==> config.mk <==
export PLATFORM = ihp-sg13g2
export DESIGN_NAME = pwm_ramp_ctrl
export DESIGN_NICKNAME = d
export VERILOG_FILES = /design/src/rtl/pwm_pkg.sv /design/src/rtl/pwm_step_timer.sv /design/src/rtl/pwm_ramp_ctrl.sv
export SDC_FILE = /design/constraint.sdc
export NUM_CORES = 1
export LEC_CHECK = 0
export BUFFER_PORTS_ARGS = -buffer_cell sg13g2_buf_2
export CAP_MARGIN = 20
export CORE_MARGIN = 20
export CORE_UTILIZATION = 60
export DETAILED_ROUTE_END_ITERATION = 8
export HOLD_SLACK_MARGIN = 0.08
export PLACE_DENSITY = 0.77
export SKIP_LAST_GASP = 1
export SLEW_MARGIN = 10
export SYNTH_ARGS = -nofsm -noshare
export SYNTH_HDL_FRONTEND = slang
export SYNTH_SLANG_ARGS = --single-unit
==> constraint.sdc <==
create_clock -name clk -period 4.9 [get_ports clk]
set_input_delay 0.98 -clock clk [delete_from_list [all_inputs] [get_ports clk]]
set_output_delay 0.98 -clock clk [all_outputs]
set_load 0.01 [all_outputs]
==> src/rtl/pwm_pkg.sv <==
// Shared PWM definitions: duty width, default duty clamp and ramp controller states.
package pwm_pkg;

   localparam int DUTY_W           = 7;
   localparam int MAX_DUTY_DEFAULT = 100;

   typedef enum logic [1:0] {
      IDLE = 2'd0,
      RAMP = 2'd1,
      STOP = 2'd2
   } state_e;

   function automatic logic [DUTY_W-1:0] clamp_duty(input logic [DUTY_W-1:0] req,
                                                    input logic [DUTY_W-1:0] lim);
      return (req > lim) ? lim : req;
   endfunction

endpackage

==> src/rtl/pwm_step_timer.sv <==
// Step cadence counter: emits a one-cycle step every STEP_TICKS enables; clear restarts the count.
module pwm_step_timer #(
   parameter int STEP_TICKS = 1000,
   parameter int CNT_W      = 10
) (
   input  logic clk,
   input  logic reset_n,
   input  logic enable,
   input  logic clear,
   output logic step
);

   localparam logic [CNT_W-1:0] LAST = CNT_W'(STEP_TICKS - 1);

   logic [CNT_W-1:0] cnt_q, cnt_d;

   // NOTE: every signal assigned in always_comb gets a default first, so no latch is inferred.
   always_comb begin
      step  = enable && !clear && (cnt_q == LAST);
      cnt_d = cnt_q;
      if (clear || step) begin
         cnt_d = '0;
      end else if (enable) begin
         cnt_d = cnt_q + CNT_W'(1);
      end
   end

   // NOTE: sequential state uses non-blocking assignments only.
   always_ff @(posedge clk or negedge reset_n) begin
      if (!reset_n) begin
         cnt_q <= '0;
      end else begin
         cnt_q <= cnt_d;
      end
   end

endmodule

==> src/rtl/pwm_ramp_ctrl.sv <==
// Ramps the pwm duty_cycle toward handshaked targets in 1% steps with emergency stop.
// Optional SOFT_STOP_EN: estop ramps duty down one step per one_MHz_enable instead of zeroing it.
module pwm_ramp_ctrl
   import pwm_pkg::*;
#(
   parameter int MAX_DUTY   = MAX_DUTY_DEFAULT,
   parameter int STEP_TICKS = 1000,
   parameter int CNT_W      = 10
) (
   input  logic              clk,
   input  logic              reset_n,
   input  logic              one_MHz_enable,
   input  logic [DUTY_W-1:0] target_duty,
   input  logic              target_valid,
   output logic              target_ready,
   input  logic              estop,
   output logic [DUTY_W-1:0] duty_cycle,
   output logic              ramping,
   output logic              done,
   output logic              clamped
);

   localparam logic [DUTY_W-1:0] MAX_D = DUTY_W'(MAX_DUTY);

   state_e            state_q, state_d;
   logic [DUTY_W-1:0] duty_q, duty_d;
   logic [DUTY_W-1:0] target_q, target_d;
   logic              ramping_q, ramping_d;
   logic              done_q, done_d;
   logic              clamped_q, clamped_d;

   logic              accept;
   logic [DUTY_W-1:0] acc_tgt;
   logic [DUTY_W-1:0] tgt_eff;
   logic              clear_cnt;
   logic              step;

   assign target_ready = (state_q != STOP) && !estop;
   assign accept       = target_valid && target_ready;
   assign acc_tgt      = clamp_duty(target_duty, MAX_D);

   pwm_step_timer #(
      .STEP_TICKS (STEP_TICKS),
      .CNT_W      (CNT_W)
   ) u_step_timer (
      .clk     (clk),
      .reset_n (reset_n),
      .enable  ((state_q == RAMP) && one_MHz_enable),
      .clear   (clear_cnt),
      .step    (step)
   );

   always_comb begin
      state_d   = state_q;
      duty_d    = duty_q;
      target_d  = target_q;
      done_d    = 1'b0;
      clamped_d = 1'b0;
      clear_cnt = 1'b0;
      tgt_eff   = target_q;

      if (state_q == STOP) begin
         clear_cnt = 1'b1;
`ifdef SOFT_STOP_EN
         if (one_MHz_enable && (duty_q != '0)) begin
            duty_d = duty_q - DUTY_W'(1);
         end
         if (!estop && (duty_q == '0)) begin
            state_d = IDLE;
         end
`else
         if (!estop) begin
            state_d = IDLE;
         end
`endif
      end else if (estop) begin
         state_d   = STOP;
         target_d  = '0;
         clear_cnt = 1'b1;
`ifndef SOFT_STOP_EN
         duty_d    = '0;
`endif
      end else begin
         if (accept) begin
            target_d  = acc_tgt;
            tgt_eff   = acc_tgt;
            clamped_d = (target_duty > MAX_D);
         end
         if (state_q == IDLE) begin
            if (accept) begin
               if (acc_tgt != duty_q) begin
                  state_d   = RAMP;
                  clear_cnt = 1'b1;
               end else begin
                  done_d = 1'b1;
               end
            end
         end else begin
            // A retarget keeps the running step count; the step moves toward the newest target.
            if (tgt_eff == duty_q) begin
               state_d = IDLE;
               done_d  = 1'b1;
            end else if (step) begin
               duty_d = (tgt_eff > duty_q) ? duty_q + DUTY_W'(1) : duty_q - DUTY_W'(1);
               if (duty_d == tgt_eff) begin
                  state_d = IDLE;
                  done_d  = 1'b1;
               end
            end
         end
      end

`ifdef SOFT_STOP_EN
      ramping_d = (state_d == RAMP) || ((state_d == STOP) && (duty_d != '0));
`else
      ramping_d = (state_d == RAMP);
`endif
   end

   always_ff @(posedge clk or negedge reset_n) begin
      if (!reset_n) begin
         state_q   <= IDLE;
         duty_q    <= '0;
         target_q  <= '0;
         ramping_q <= 1'b0;
         done_q    <= 1'b0;
         clamped_q <= 1'b0;
      end else begin
         state_q   <= state_d;
         duty_q    <= duty_d;
         target_q  <= target_d;
         ramping_q <= ramping_d;
         done_q    <= done_d;
         clamped_q <= clamped_d;
      end
   end

   assign duty_cycle = duty_q;
   assign ramping    = ramping_q;
   assign done       = done_q;
   assign clamped    = clamped_q;

endmodule

# Yosys cells after proc, flatten, opt, wreduce, memory -nomap -nowiden
# Cells that the tools add are included.
dict set report op_classes {
  addsub 3
  eq_ne 10
  bitwise_logic 1
  order_cmp 2
  n_mux 37
  n_reduce_logical 12
}
# cell n
set op_table {}
lappend op_table {{$mux 7} 10}
lappend op_table {{$mux 10} 2}
lappend op_table {{$mux 2} 9}
lappend op_table {{$mux 1} 16}
lappend op_table {{$eq 7x7->1} 2}
lappend op_table {{$add 10x1->10 const B} 1}
lappend op_table {{$eq 10x10->1 const B} 1}
lappend op_table {{$add 7x1->7 const B} 1}
lappend op_table {{$gt 7x7->1} 1}
lappend op_table {{$gt 7x7->1 const B} 1}
lappend op_table {{$ne 7x7->1} 1}
lappend op_table {{$sub 7x1->7 const B} 1}
lappend op_table {{$ne 2x2->1 const B} 3}
lappend op_table {{$logic_and 1x1->1} 5}
lappend op_table {{$eq 2x1->1 const B} 2}
lappend op_table {{$reduce_and 4->1} 1}
lappend op_table {{$reduce_bool 2->1} 2}
lappend op_table {{$eq 2x2->1 const B} 1}
lappend op_table {{$logic_not 1->1} 2}
lappend op_table {{$logic_not 2->1} 1}
lappend op_table {{$logic_or 1x1->1} 1}
lappend op_table {{$not 1->1} 1}
dict set report totals {
  in_bits 12
  reg_bits 29
  output_inout_bits 11
  elab_cells 72
}

# Depth between registers and ports, before layout
# Gate-level depths: netlist of run 1.
dict set report depth {
  ltp_word 17
  depth_mapped 13
  depth_no_buf 10
}

# Cells and area by module
# From an unflattened synthesis of run 1, not the netlist that was laid out.
dict set report hier_totals {
  hier_cells 330
  area_unflattened_um2 4370.3
}
# mod cells_per_inst instances area_each_um2
set by_module_without_submodules {}
lappend by_module_without_submodules {pwm_ramp_ctrl 276 1 3430.5}
lappend by_module_without_submodules {pwm_step_timer 54 1 939.9}

# Least setup slack after synthesis of run 1
# No wires, ideal clock.
dict set report synth_timing {
  kind {input port to flip-flop}
  startpoint {in estop}
  endpoint {reg done_q, in the netlist done}
  stages 12
  setup_time_ns 0.119
  arrival_time_ns 2.501
  slack_ns 2.280
  n_path_buf 2
  path_cell_list {buf_16 -> nor2b_2 -> buf_8 -> nand4_1 -> nand2_1 -> xnor2_1 -> nand4_1 -> o21ai_1 -> mux2_1 -> a22oi_1 -> and4_1 -> nand2b_1}
}
dict set report synth_between {
  elab_chain_cells 15
  elab_cells_between_ends 24
  classes_between {1 x order compare; 2 x eq/ne; 15 x mux; 6 x reduce/logical}
}
# element line
set synth_rtl {}
lappend synth_rtl {{from (decl)} pwm_ramp_ctrl.sv:16} ;# input logic estop,
lappend synth_rtl {{$logic_not 1->1} --}
lappend synth_rtl {{$logic_and 1x1->1} pwm_ramp_ctrl.sv:38} ;# assign target_ready = (state_q != STOP) && !estop;
lappend synth_rtl {{$logic_and 1x1->1} pwm_ramp_ctrl.sv:39} ;# assign accept = target_valid && target_ready;
lappend synth_rtl {{$mux 7 / $mux 1 (equally long branches)} {pwm_ramp_ctrl.sv:84, pwm_ramp_ctrl.sv:90}}
lappend synth_rtl {{$mux 7 / $mux 1 (equally long branches)} {pwm_ramp_ctrl.sv:76, pwm_ramp_ctrl.sv:89}}
lappend synth_rtl {{$mux 7 / $mux 1 (equally long branches)} {pwm_ramp_ctrl.sv:62, pwm_ramp_ctrl.sv:76}}
lappend synth_rtl {{$gt 7x7->1 / $mux 1 (equally long branches)} {pwm_ramp_ctrl.sv:104, pwm_ramp_ctrl.sv:62}}
lappend synth_rtl {{$mux 7 / $logic_not 1->1 (equally long branches)} {pwm_ramp_ctrl.sv:104, pwm_step_timer.sv:19}}
lappend synth_rtl {{$eq 7x7->1 / $logic_and 1x1->1 (equally long branches)} {pwm_ramp_ctrl.sv:105, pwm_step_timer.sv:19}}
lappend synth_rtl {{$mux 1 / $logic_and 1x1->1 (equally long branches)} {pwm_ramp_ctrl.sv:105, pwm_step_timer.sv:19}}
lappend synth_rtl {{$mux 1} pwm_ramp_ctrl.sv:103} ;# end else if (step) begin
lappend synth_rtl {{$mux 1} pwm_ramp_ctrl.sv:100} ;# if (tgt_eff == duty_q) begin
lappend synth_rtl {{$mux 1} pwm_ramp_ctrl.sv:89} ;# if (state_q == IDLE) begin
lappend synth_rtl {{$mux 1 (*)} pwm_ramp_ctrl.sv:76} ;# end else if (estop) begin
lappend synth_rtl {{$mux 1 (*)} pwm_ramp_ctrl.sv:62} ;# if (state_q == STOP) begin
lappend synth_rtl {{named net done_d} pwm_ramp_ctrl.sv:29} ;# logic done_q, done_d;
lappend synth_rtl {{to (signal assigned)} pwm_ramp_ctrl.sv:133} ;# done_q <= done_d;
lappend synth_rtl {{to (decl)} pwm_ramp_ctrl.sv:29}
# The timed path passes the listed nets; every way through them passes the cells marked *. The select of a mux whose other input is x is not followed.
# A chain may end at the register's enable or synchronous reset.

# Worst setup path in the final report of run 1
dict set report layout_timing {
  startpoint {in target_valid}
  endpoint {reg done_q, in the netlist done}
}
dict set report layout_between {
  elab_chain_cells 13
  elab_cells_between_ends 22
  classes_between {1 x order compare; 2 x eq/ne; 15 x mux; 4 x reduce/logical}
}
# element line
set layout_rtl {}
lappend layout_rtl {{from (decl)} pwm_ramp_ctrl.sv:14} ;# input logic target_valid,
lappend layout_rtl {{$logic_and 1x1->1 (*)} pwm_ramp_ctrl.sv:39}
lappend layout_rtl {{$mux 7 / $mux 1 (equally long branches)} {pwm_ramp_ctrl.sv:84, pwm_ramp_ctrl.sv:90}}
lappend layout_rtl {{$mux 7 / $mux 1 (equally long branches)} {pwm_ramp_ctrl.sv:76, pwm_ramp_ctrl.sv:89}}
lappend layout_rtl {{$mux 7 / $mux 1 (equally long branches)} {pwm_ramp_ctrl.sv:62, pwm_ramp_ctrl.sv:76}}
lappend layout_rtl {{$gt 7x7->1 / $mux 1 (equally long branches)} {pwm_ramp_ctrl.sv:104, pwm_ramp_ctrl.sv:62}}
lappend layout_rtl {{$mux 7 / $logic_not 1->1 (equally long branches)} {pwm_ramp_ctrl.sv:104, pwm_step_timer.sv:19}}
lappend layout_rtl {{$eq 7x7->1 / $logic_and 1x1->1 (equally long branches)} {pwm_ramp_ctrl.sv:105, pwm_step_timer.sv:19}}
lappend layout_rtl {{$mux 1 / $logic_and 1x1->1 (equally long branches)} {pwm_ramp_ctrl.sv:105, pwm_step_timer.sv:19}}
lappend layout_rtl {{$mux 1} pwm_ramp_ctrl.sv:103}
lappend layout_rtl {{$mux 1} pwm_ramp_ctrl.sv:100}
lappend layout_rtl {{$mux 1 (*)} pwm_ramp_ctrl.sv:89}
lappend layout_rtl {{$mux 1 (*)} pwm_ramp_ctrl.sv:76}
lappend layout_rtl {{$mux 1 (*)} pwm_ramp_ctrl.sv:62}
lappend layout_rtl {{named net done_d} pwm_ramp_ctrl.sv:29}
# Marks and branches as above.

==> results.json, run 1 <==
{
  "antenna_found_initial": 0,
  "clock_path_buffers": 2,
  "cts.clk_slew.worst_paths_ns": 0.03,
  "grt_pass1_wl_um": 13100,
  "cts_tree": "built",
  "ys_seq_area_share_pct": 34.1,
  "required_ns": 5.00,
  "die_w_um": 123,
  "synth_top_flop_cell": "dfrbpq_1",
  "finalCritPeriodShare_pct": 61.1,
  "path_cells": "buf_2 > nor2b_2 > buf_1 > nand4_1 > nand2_1 > xnor2_1 > nand4_1 > o21ai_1 > mux2_1 > a22oi_1 > and4_1 > nand2b_1",
  "synth.most_common_cell": "o21ai_1",
  "core_area_sq_mm": 0.00659,
  "hold_buffers": 0,
  "ctsResizeCount": 0,
  "ys_types": 37,
  "cts-root-buf": "buf_4",
  "clkPwrFrac_pct": 22.2,
  "hp-class": "reg -> reg",
  "tap-cell-count": 0,
  "nets": 350,
  "wl_um": 8060,
  "maxCapViolCount": 0,
  "hpwlAfterDp_um": 6170,
  "grt_usage_pct": 7.53,
  "grt_max_degree": 9,
  "tightestPinTransition_ns": 0.373,
  "drv_fanout": 0,
  "slew_viol_final": 0,
  "status": "completed",
  "yosysWarnings": 1,
  "io_buffers": 22,
  "fp-row-count": 21,
  "drtPass1Iterations": 4,
  "cp_slowest_cell": "nand4_1",
  "critPathMaxFanout": 8,
  "min_from": "target_q[3]$_DFFE_PN0N_",
  "cp_top_family": "simple AND/OR/NAND/NOR gates",
  "cp-end-kind": "register",
  "initial_core_util_pct": 63.2,
  "comb_power_share_pct": 21.6,
  "crit_path_start_kind": "input port",
  "diodes": 0,
  "detail_route.wl_per_cell_um": 23.8,
  "syn2layout_area_growth_pct": 7.31,
  "switching_power_uw": 141,
  "grt_pass1_vias": 2290,
  "synthTopCellsByCount": "o21ai_1 (33), dfrbpq_1 (29), nor2_1 (23)",
  "period_minus_slack_ns": 2.99,
  "skew_ns": 0.0106,
  "yosys.area.top_type": "dfrbpq_1",
  "fin_setup_tns_ns": 0,
  "die_h_um": 123,
  "cts_made_buffers": 9,
  "ys_top_cells_by_area": "dfrbpq_1 (34%), o21ai_1 (7.2%), a22oi_1 (5.5%)",
  "gp_congestion": 0.506,
  "arrival_ns": 3.09,
  "syn-num-nets": 315,
  "crit_type": "in -> reg",
  "post-cts-setup-buffer-count": 0,
  "vias": 2279,
  "drc": 0,
  "cpMostUsedCell": "nand4_1",
  "max-slew-margin-rel_pct": 85.1,
  "final-hold-violation-count": 0,
  "avgSynthCellArea_sq_um": 13.8,
  "clock_sinks": 29,
  "fmax_mhz": 334,
  "viasPerCell": 6.72,
  "rsz0062_at_grt": "no",
  "setup_viol": 0,
  "startpoint": "target_valid",
  "peakVddDrop_mv": 1.67,
  "synth_area_sq_mm": 0.00417,
  "leakage_uw": 0.151,
  "drive_gt1_share_pct": 12.7,
  "critPathBufInv": 2,
  "htree_levels": 3,
  "clock_latency_ns": 0.23,
  "pwr-share-seq_pct": 56.2,
  "yosysTopAreaCellShare_pct": 34.1,
  "dieArea_sq_mm": 0.0152,
  "worst_path_largest_cell_delay_ns": 0.28,
  "antenna_left": 0,
  "synth-seq-cells": 29,
  "whs_ns": 0.308,
  "ios": 23,
  "r2r_start": "state_q[0]$_DFF_PN0_",
  "power_switching_share_pct": 23.7,
  "synthCells": 303,
  "dr.first_iter.drc_count": 119,
  "p_per_area_mw_per_mm2": 133,
  "p_int_uw": 453,
  "grt-ovfl-total": 0
}
cells by family (layout without fill, tap and decap cells):
kind of cell    count (synthesis)  in the layout  synth area share (%)
xor+xnor                       20             20                  6.97
buf+inv                        28             64                  5.36
mux                             7              7                  3.05
flops                          29             29                  34.1
simple gates                  144            144                  32.3
compound gates                 75             75                  18.2
power by group through the flow:
stage / combinational (uW) / sequential [uW] / clock [uW]
finish: 129 / 334 / 132
global route: 142 / 334 / 145
CTS: 127 / 334 / 136
detailed placement: 126 / 337 / 0
global placement: 126 / 337 / 0
floorplan: 98.1 / 337 / 0
worst paths after layout:
kind	end	slack [ns]	cells past startpoint
worst min register to register	target_q[3]$_DFFE_PN0N_	0.31	2
worst min-delay path	target_q[3]$_DFFE_PN0N_	0.31	2
max in group asynchronous	clamped$_DFF_PN0_	3.60	2
min in group asynchronous	u_step_timer.cnt_q[4]$_DFFE_PN0P_	0.99	1
worst max-delay path	done$_DFF_PN0_	1.91	12
worst max register to register	done$_DFF_PN0_	2.59	11
metal layers:
metal | part of all wire [%] | vias up | GRT usage, % | routed length (um)
Metal1 | - | 1160 | - | -
Metal2 | 47 | 1046 | 18.1 | 3780
Metal3 | 47 | 69 | 12.6 | 3800
Metal4 | 5.5 | 4 | 0 | 443
Metal5 | 0.42 | - | 0 | 34
layout make-up:
cell class	instances	area, sq um
timing repair buffer	32	272
clock inverter	3	16.3
clock buffer	9	131
fill	353	2120
sequential	29	1420
inverter	20	109
multi-input combinational	246	2520
registers in the layout, summed over array words and instances (netlist names):
name and count:
ramping 1, done 1, duty_cycle 7, u_step_timer.cnt_q 10
state_q 2, target_q 7, clamped 1
tightest hold or removal path, cell delays in order, from the launching register on:
cell,delay (ns)
dfrbpq_1,0.18
nand2_1,0.04
nand2_1,0.05
cells in the final DEF (no fill, tap or decap), types with 10 or more instances in the layout:
master,count
o21ai_1,33
nor3_1,11
buf_1,10
a22oi_1,21
nor2_1,23
a21oi_1,12
nand2b_1,18
buf_2,22
nand3_1,14
xnor2_1,11
inv_1,23
and2_1,17
dfrbpq_1,29
nand2_1,22
stage by stage:
step           area, sq um  power, uW  worst slack (ns)  instances  utilization, %
6_report              4470        594              1.91        339            67.9
5_1_grt               4470        622              1.73        339            67.9
4_1_cts               4470        597              1.96        339            67.9
3_5_place_dp          4330        463              1.74        327            65.6
3_3_place_gp          4330        463              1.72        327            65.6
2_1_floorplan         4170        435              2.28        303               -
Note: power is estimated with default switching activity, not from simulation.
==> inputs of run 2 (changes only) <==
- clock period: 4.9 -> 2.89 ns (I/O delays scaled with it)
==> run 2 against run 1 <==
Net effect:
- via count rose by 0.39%
- core utilization increased by 0.33 points
- clock skew shrank 0.0033 ns
- global-route usage barely moved
- non-clock buffer count grew 3
- die area is the same
- register-to-register slack got worse by 2.2 ns
- largest cell class unchanged
==> results.json, run 2 (same netlist as run 1, synthesis figures left out) <==
{
  "ios": 23,
  "viasPerCell": 6.69,
  "final-hold-violation-count": 0,
  "skew_ns": 0.00724,
  "grt_max_degree": 9,
  "largest_reg_flops": 10,
  "fp-row-count": 21,
  "tap-cell-count": 0,
  "dr.first_iter.drc_count": 128,
  "final_common_cell": "o21ai_1",
  "r2r_start": "state_q[0]$_DFF_PN0_",
  "rr_worst_depth": 11,
  "drtPass1Iterations": 4,
  "drive_gt1_share_pct": 12.6,
  "worst_path_largest_cell_delay_ns": 0.30,
  "cp-end-kind": "register",
  "critPathMaxFanout": 7,
  "peakVddDrop_mv": 2.86,
  "hp-class": "reg -> reg",
  "crit_path_start_kind": "input port",
  "htree_levels": 3,
  "ff2ff_setup_slack_ns": 0.44,
  "drv_fanout": 0,
  "slew_viol_final": 0,
  "gp_congestion": 0.506,
  "clock_sinks": 29,
  "cp.depth": 11,
  "grt-ovfl-total": 0,
  "syn2layout_area_growth_pct": 7.84,
  "crit_type": "in -> reg",
  "whs_ns": 0.303,
  "p_per_area_mw_per_mm2": 223,
  "grt_pass1_vias": 2310,
  "grt_pass1_wl_um": 13400,
  "status": "completed",
  "grt_usage_pct": 7.52,
  "setup_viol": 0,
  "antenna_found_initial": 0,
  "cts.clk_slew.worst_paths_ns": 0.04,
  "cp_top_family": "simple AND/OR/NAND/NOR gates",
  "max-slew-margin-rel_pct": 88.7,
  "fmax_mhz": 403,
  "critPathBufInv": 1,
  "hpwlAfterDp_um": 6270,
  "dieArea_sq_mm": 0.0152,
  "startpoint": "target_valid",
  "initial_core_util_pct": 63.2,
  "path_cells": "buf_2 > nor2b_2 > nand4_1 > nand2_1 > xnor2_1 > nand4_1 > o21ai_1 > mux2_1 > a22oi_1 > and4_1 > o21ai_1",
  "p_total_uw": 1000,
  "nets": 353,
  "finalCoreUtilization_pct": 68.2,
  "rsz0062_at_grt": "no",
  "period_minus_slack_ns": 2.48,
  "required_ns": 2.99,
  "diodes": 0,
  "clock_path_buffers": 2,
  "die_h_um": 123,
  "maxCapViolCount": 0,
  "drc": 0,
  "finalCritPeriodShare_pct": 85.8,
  "antenna_left": 0,
  "rr_endpoint": "ramping$_DFF_PN0_",
  "die_w_um": 123,
  "top_register": "u_step_timer.cnt_q",
  "leakage_uw": 0.148,
  "final_cell_mix": "o21ai_1 (33), dfrbpq_1 (29), nor2_1 (23), inv_1 (23)",
  "fin_setup_tns_ns": 0,
  "vias": 2288,
  "detail_route.wl_per_cell_um": 23.5,
  "hold_buffers": 0,
  "arrival_ns": 2.58,
  "wl_um": 8050,
  "post-cts-setup-buffer-count": 0,
  "cts-root-buf": "buf_4",
  "ctsResizeCount": 0,
  "tightestPinTransition_ns": 0.284,
  "core_area_sq_mm": 0.00659,
  "cts_made_buffers": 9,
  "clock_latency_ns": 0.22,
  "cts_tree": "built",
  "io_buffers": 22,
  "cp_slowest_cell": "nand4_1",
  "crit_end": "ramping$_DFF_PN0_"
}
run 2: cell count changes in the layout (fill, tap and decap cells not counted):
cell	previous run	this run
buf_1	10	13
run 2: how the worst min path moves through the flow:
| stage | from | to | slack [ns] | cells after the start |
|---|---|---|---|---|
| floorplan | target_q[3]$_DFFE_PN0N_ | target_q[3]$_DFFE_PN0N_ | 0.27 | 2 |
| global placement | target_q[3]$_DFFE_PN0N_ | target_q[3]$_DFFE_PN0N_ | 0.30 | 2 |
| detailed placement | target_q[3]$_DFFE_PN0N_ | target_q[3]$_DFFE_PN0N_ | 0.29 | 2 |
| CTS | target_q[3]$_DFFE_PN0N_ | target_q[3]$_DFFE_PN0N_ | 0.30 | 2 |
| global route | target_q[3]$_DFFE_PN0N_ | target_q[3]$_DFFE_PN0N_ | 0.32 | 2 |
| finish | target_q[3]$_DFFE_PN0N_ | target_q[3]$_DFFE_PN0N_ | 0.30 | 2 |
run 2: power breakdown:
part           internal (uW)  total, uW  switching, uW
clock                    117        214           97.7
combinational           93.1        222            129
sequential               560        567           7.77
total                    769       1000            234
run 2: routing by layer:
metal	GRT usage, %	vias to the layer above	routed length, um
Metal1	-	1169	-
Metal2	17.4	1068	3920
Metal3	13.1	51	3930
Metal4	0	0	196
Metal5	0	-	0
run 2: final cells by class:
class                   count  area, sq um
repair buffers             35          294
inverters                  20          109
fillers                   360         2100
multi-input cells         246         2520
clock inverters             3         16.3
clock buffers               9          131
flip-flops and latches     29         1420
run 2: worst min-delay path: cells and delay by family, from the launching register on:
family	cells	cell delay [ns]
simple gates	2	0.08
flops	1	0.19
run 2: through the flow:
stage                     std cells  instance area (sq um)  worst slack (ns)
final                           342                   4490             0.410
after global routing            342                   4490             0.280
after CTS                       342                   4490             0.498
after detailed placement        330                   4350             0.274
after global placement          330                   4350             0.394
after floorplan                 303                   4170             0.672
==> inputs of run 3 (changes only) <==
- CTS_BUF_LIST: unset -> sg13g2_buf_8
- MAX_ROUTING_LAYER: unset -> Metal4
==> run 3 against run 2 <==
Net effect:
- routed wire length is 1.2% higher
- power up 13%
- sequential power about the same
- critical path depth is the same
- clock skew is 0.0054 ns lower
- die area did not move
- register-to-register slack better by 0.02 ns
- fmax fell by 1.4%
- via count grew 0.22%
- cell count stayed put
- sequential share of layout area decreased by 0.56 points
- critical endpoint unchanged
- largest cell class unchanged
==> results.json, run 3 (same netlist as run 1, synthesis figures left out) <==
{
  "status": "completed",
  "nets": 353,
  "ctsResizeCount": 0,
  "period_minus_slack_ns": 2.51,
  "dieArea_sq_mm": 0.0152,
  "critPathBufInv": 1,
  "core_area_sq_mm": 0.00659,
  "p_per_area_mw_per_mm2": 249,
  "rsz0062_at_grt": "no",
  "antenna_found_initial": 0,
  "cp-end-kind": "register",
  "hp-class": "reg -> reg",
  "fin_setup_tns_ns": 0,
  "clock_path_buffers": 2,
  "htree_levels": 3,
  "initial_core_util_pct": 63.2,
  "min_from": "target_q[3]$_DFFE_PN0N_",
  "fmax_mhz": 398,
  "detail_route.wl_per_cell_um": 23.8,
  "wl_um": 8140,
  "syn2layout_area_growth_pct": 9.80,
  "ios": 23,
  "die_w_um": 123,
  "cts_tree": "built",
  "vias": 2293,
  "gp_congestion": 0.604,
  "skew_ns": 0.00180,
  "cp.depth": 11,
  "viasPerCell": 6.70,
  "final_area_sq_mm": 0.00458,
  "maxCapViolCount": 0,
  "crit_path_start_kind": "input port",
  "grt_usage_pct": 10.5,
  "hpwlAfterDp_um": 6270,
  "setup_viol": 0,
  "tap-cell-count": 0,
  "min_to": "target_q[3]$_DFFE_PN0N_",
  "final_cell_mix": "o21ai_1 (33), dfrbpq_1 (29), nor2_1 (23), inv_1 (23)",
  "grt-ovfl-total": 0,
  "slew_viol_final": 0,
  "drv_fanout": 0,
  "fp-row-count": 21,
  "antenna_left": 0,
  "drive_gt1_share_pct": 12.6,
  "peakVddDrop_mv": 5.24,
  "cts.clk_slew.worst_paths_ns": 0.02,
  "drtPass1Iterations": 4,
  "clock_latency_ns": 0.16,
  "grt_pass1_wl_um": 13600,
  "grt_max_degree": 9,
  "dp_slack_ns": 0.274,
  "hold_buffers": 0,
  "die_h_um": 123,
  "diodes": 0,
  "final-hold-violation-count": 0,
  "cp_slowest_cell": "nand4_1",
  "io_buffers": 22,
  "leakage_uw": 0.146,
  "critPathMaxFanout": 7,
  "post-cts-setup-buffer-count": 0,
  "drc": 0,
  "clock_sinks": 29,
  "holdPathStages": 2,
  "tightestPinTransition_ns": 0.288,
  "crit_type": "in -> reg",
  "required_ns": 2.93,
  "cts-root-buf": "buf_8",
  "largest_reg_flops": 10,
  "rr_endpoint": "ramping$_DFF_PN0_",
  "grt_pass1_vias": 2326,
  "finalCritPeriodShare_pct": 87.0,
  "path_cells": "buf_2 > nor2b_2 > nand4_1 > nand2_1 > xnor2_1 > nand4_1 > o21ai_1 > mux2_1 > a22oi_1 > and4_1 > o21ai_1",
  "dr.first_iter.drc_count": 100,
  "rr_worst_depth": 11,
  "max-slew-margin-rel_pct": 88.5,
  "finalCoreUtilization_pct": 69.4,
  "fin_ws_ns": 0.375,
  "ff2ff_setup_slack_ns": 0.46,
  "r2r_start": "state_q[0]$_DFF_PN0_",
  "arrival_ns": 2.55,
  "worst_path_largest_cell_delay_ns": 0.29,
  "top_register": "u_step_timer.cnt_q",
  "cts_made_buffers": 9,
  "final_common_cell": "o21ai_1",
  "place_area_sq_mm": 0.00435,
  "cp_top_family": "simple AND/OR/NAND/NOR gates"
}
==> run 3: where the power goes <==
part	internal [uW]	switching (uW)
combinational	93.1	129
sequential	561	7.83
clock	231	117
==> run 3: worst max path at each step <==
stage                             from                end  slack, ns
after CTS                 target_valid  ramping$_DFF_PN0_       0.44
after global placement    target_valid     done$_DFF_PN0_       0.39
final                     target_valid  ramping$_DFF_PN0_       0.38
after floorplan                  estop     done$_DFF_PN0_       0.67
after global routing      target_valid  ramping$_DFF_PN0_       0.23
after detailed placement  target_valid     done$_DFF_PN0_       0.27
==> run 3: tightest hold or removal path: stages (launching register included) <==
cell      delay [ns]
dfrbpq_1        0.18
nand2_1         0.04
nand2_1         0.04
==> run 3: routing by layer <==
| metal | routed length [um] | vias up | global-route usage [%] |
|---|---|---|---|
| Metal1 | - | 1169 | - |
| Metal2 | 4010 | 1079 | 18.1 |
| Metal3 | 3920 | 45 | 12.8 |
| Metal4 | 209 | 0 | 0 |
| Metal5 | 0 | - | - |
==> run 3: cell type report <==
cell class              count  area, sq um
multi-input cells         246         2520
fillers                   346         2020
flip-flops and latches     29         1420
repair buffers             35          294
clock buffers               9          212
inverters                  20          109
clock inverters             3         16.3
==> run 3: per-stage QoR <==
step                      power [uW]  std cells  hold slack [ns]
final                           1140        342            0.300
after floorplan                  738        303            0.267
after global placement           788        330            0.300
after global routing            1180        342            0.311
after CTS                       1140        342            0.298
after detailed placement         789        330            0.292
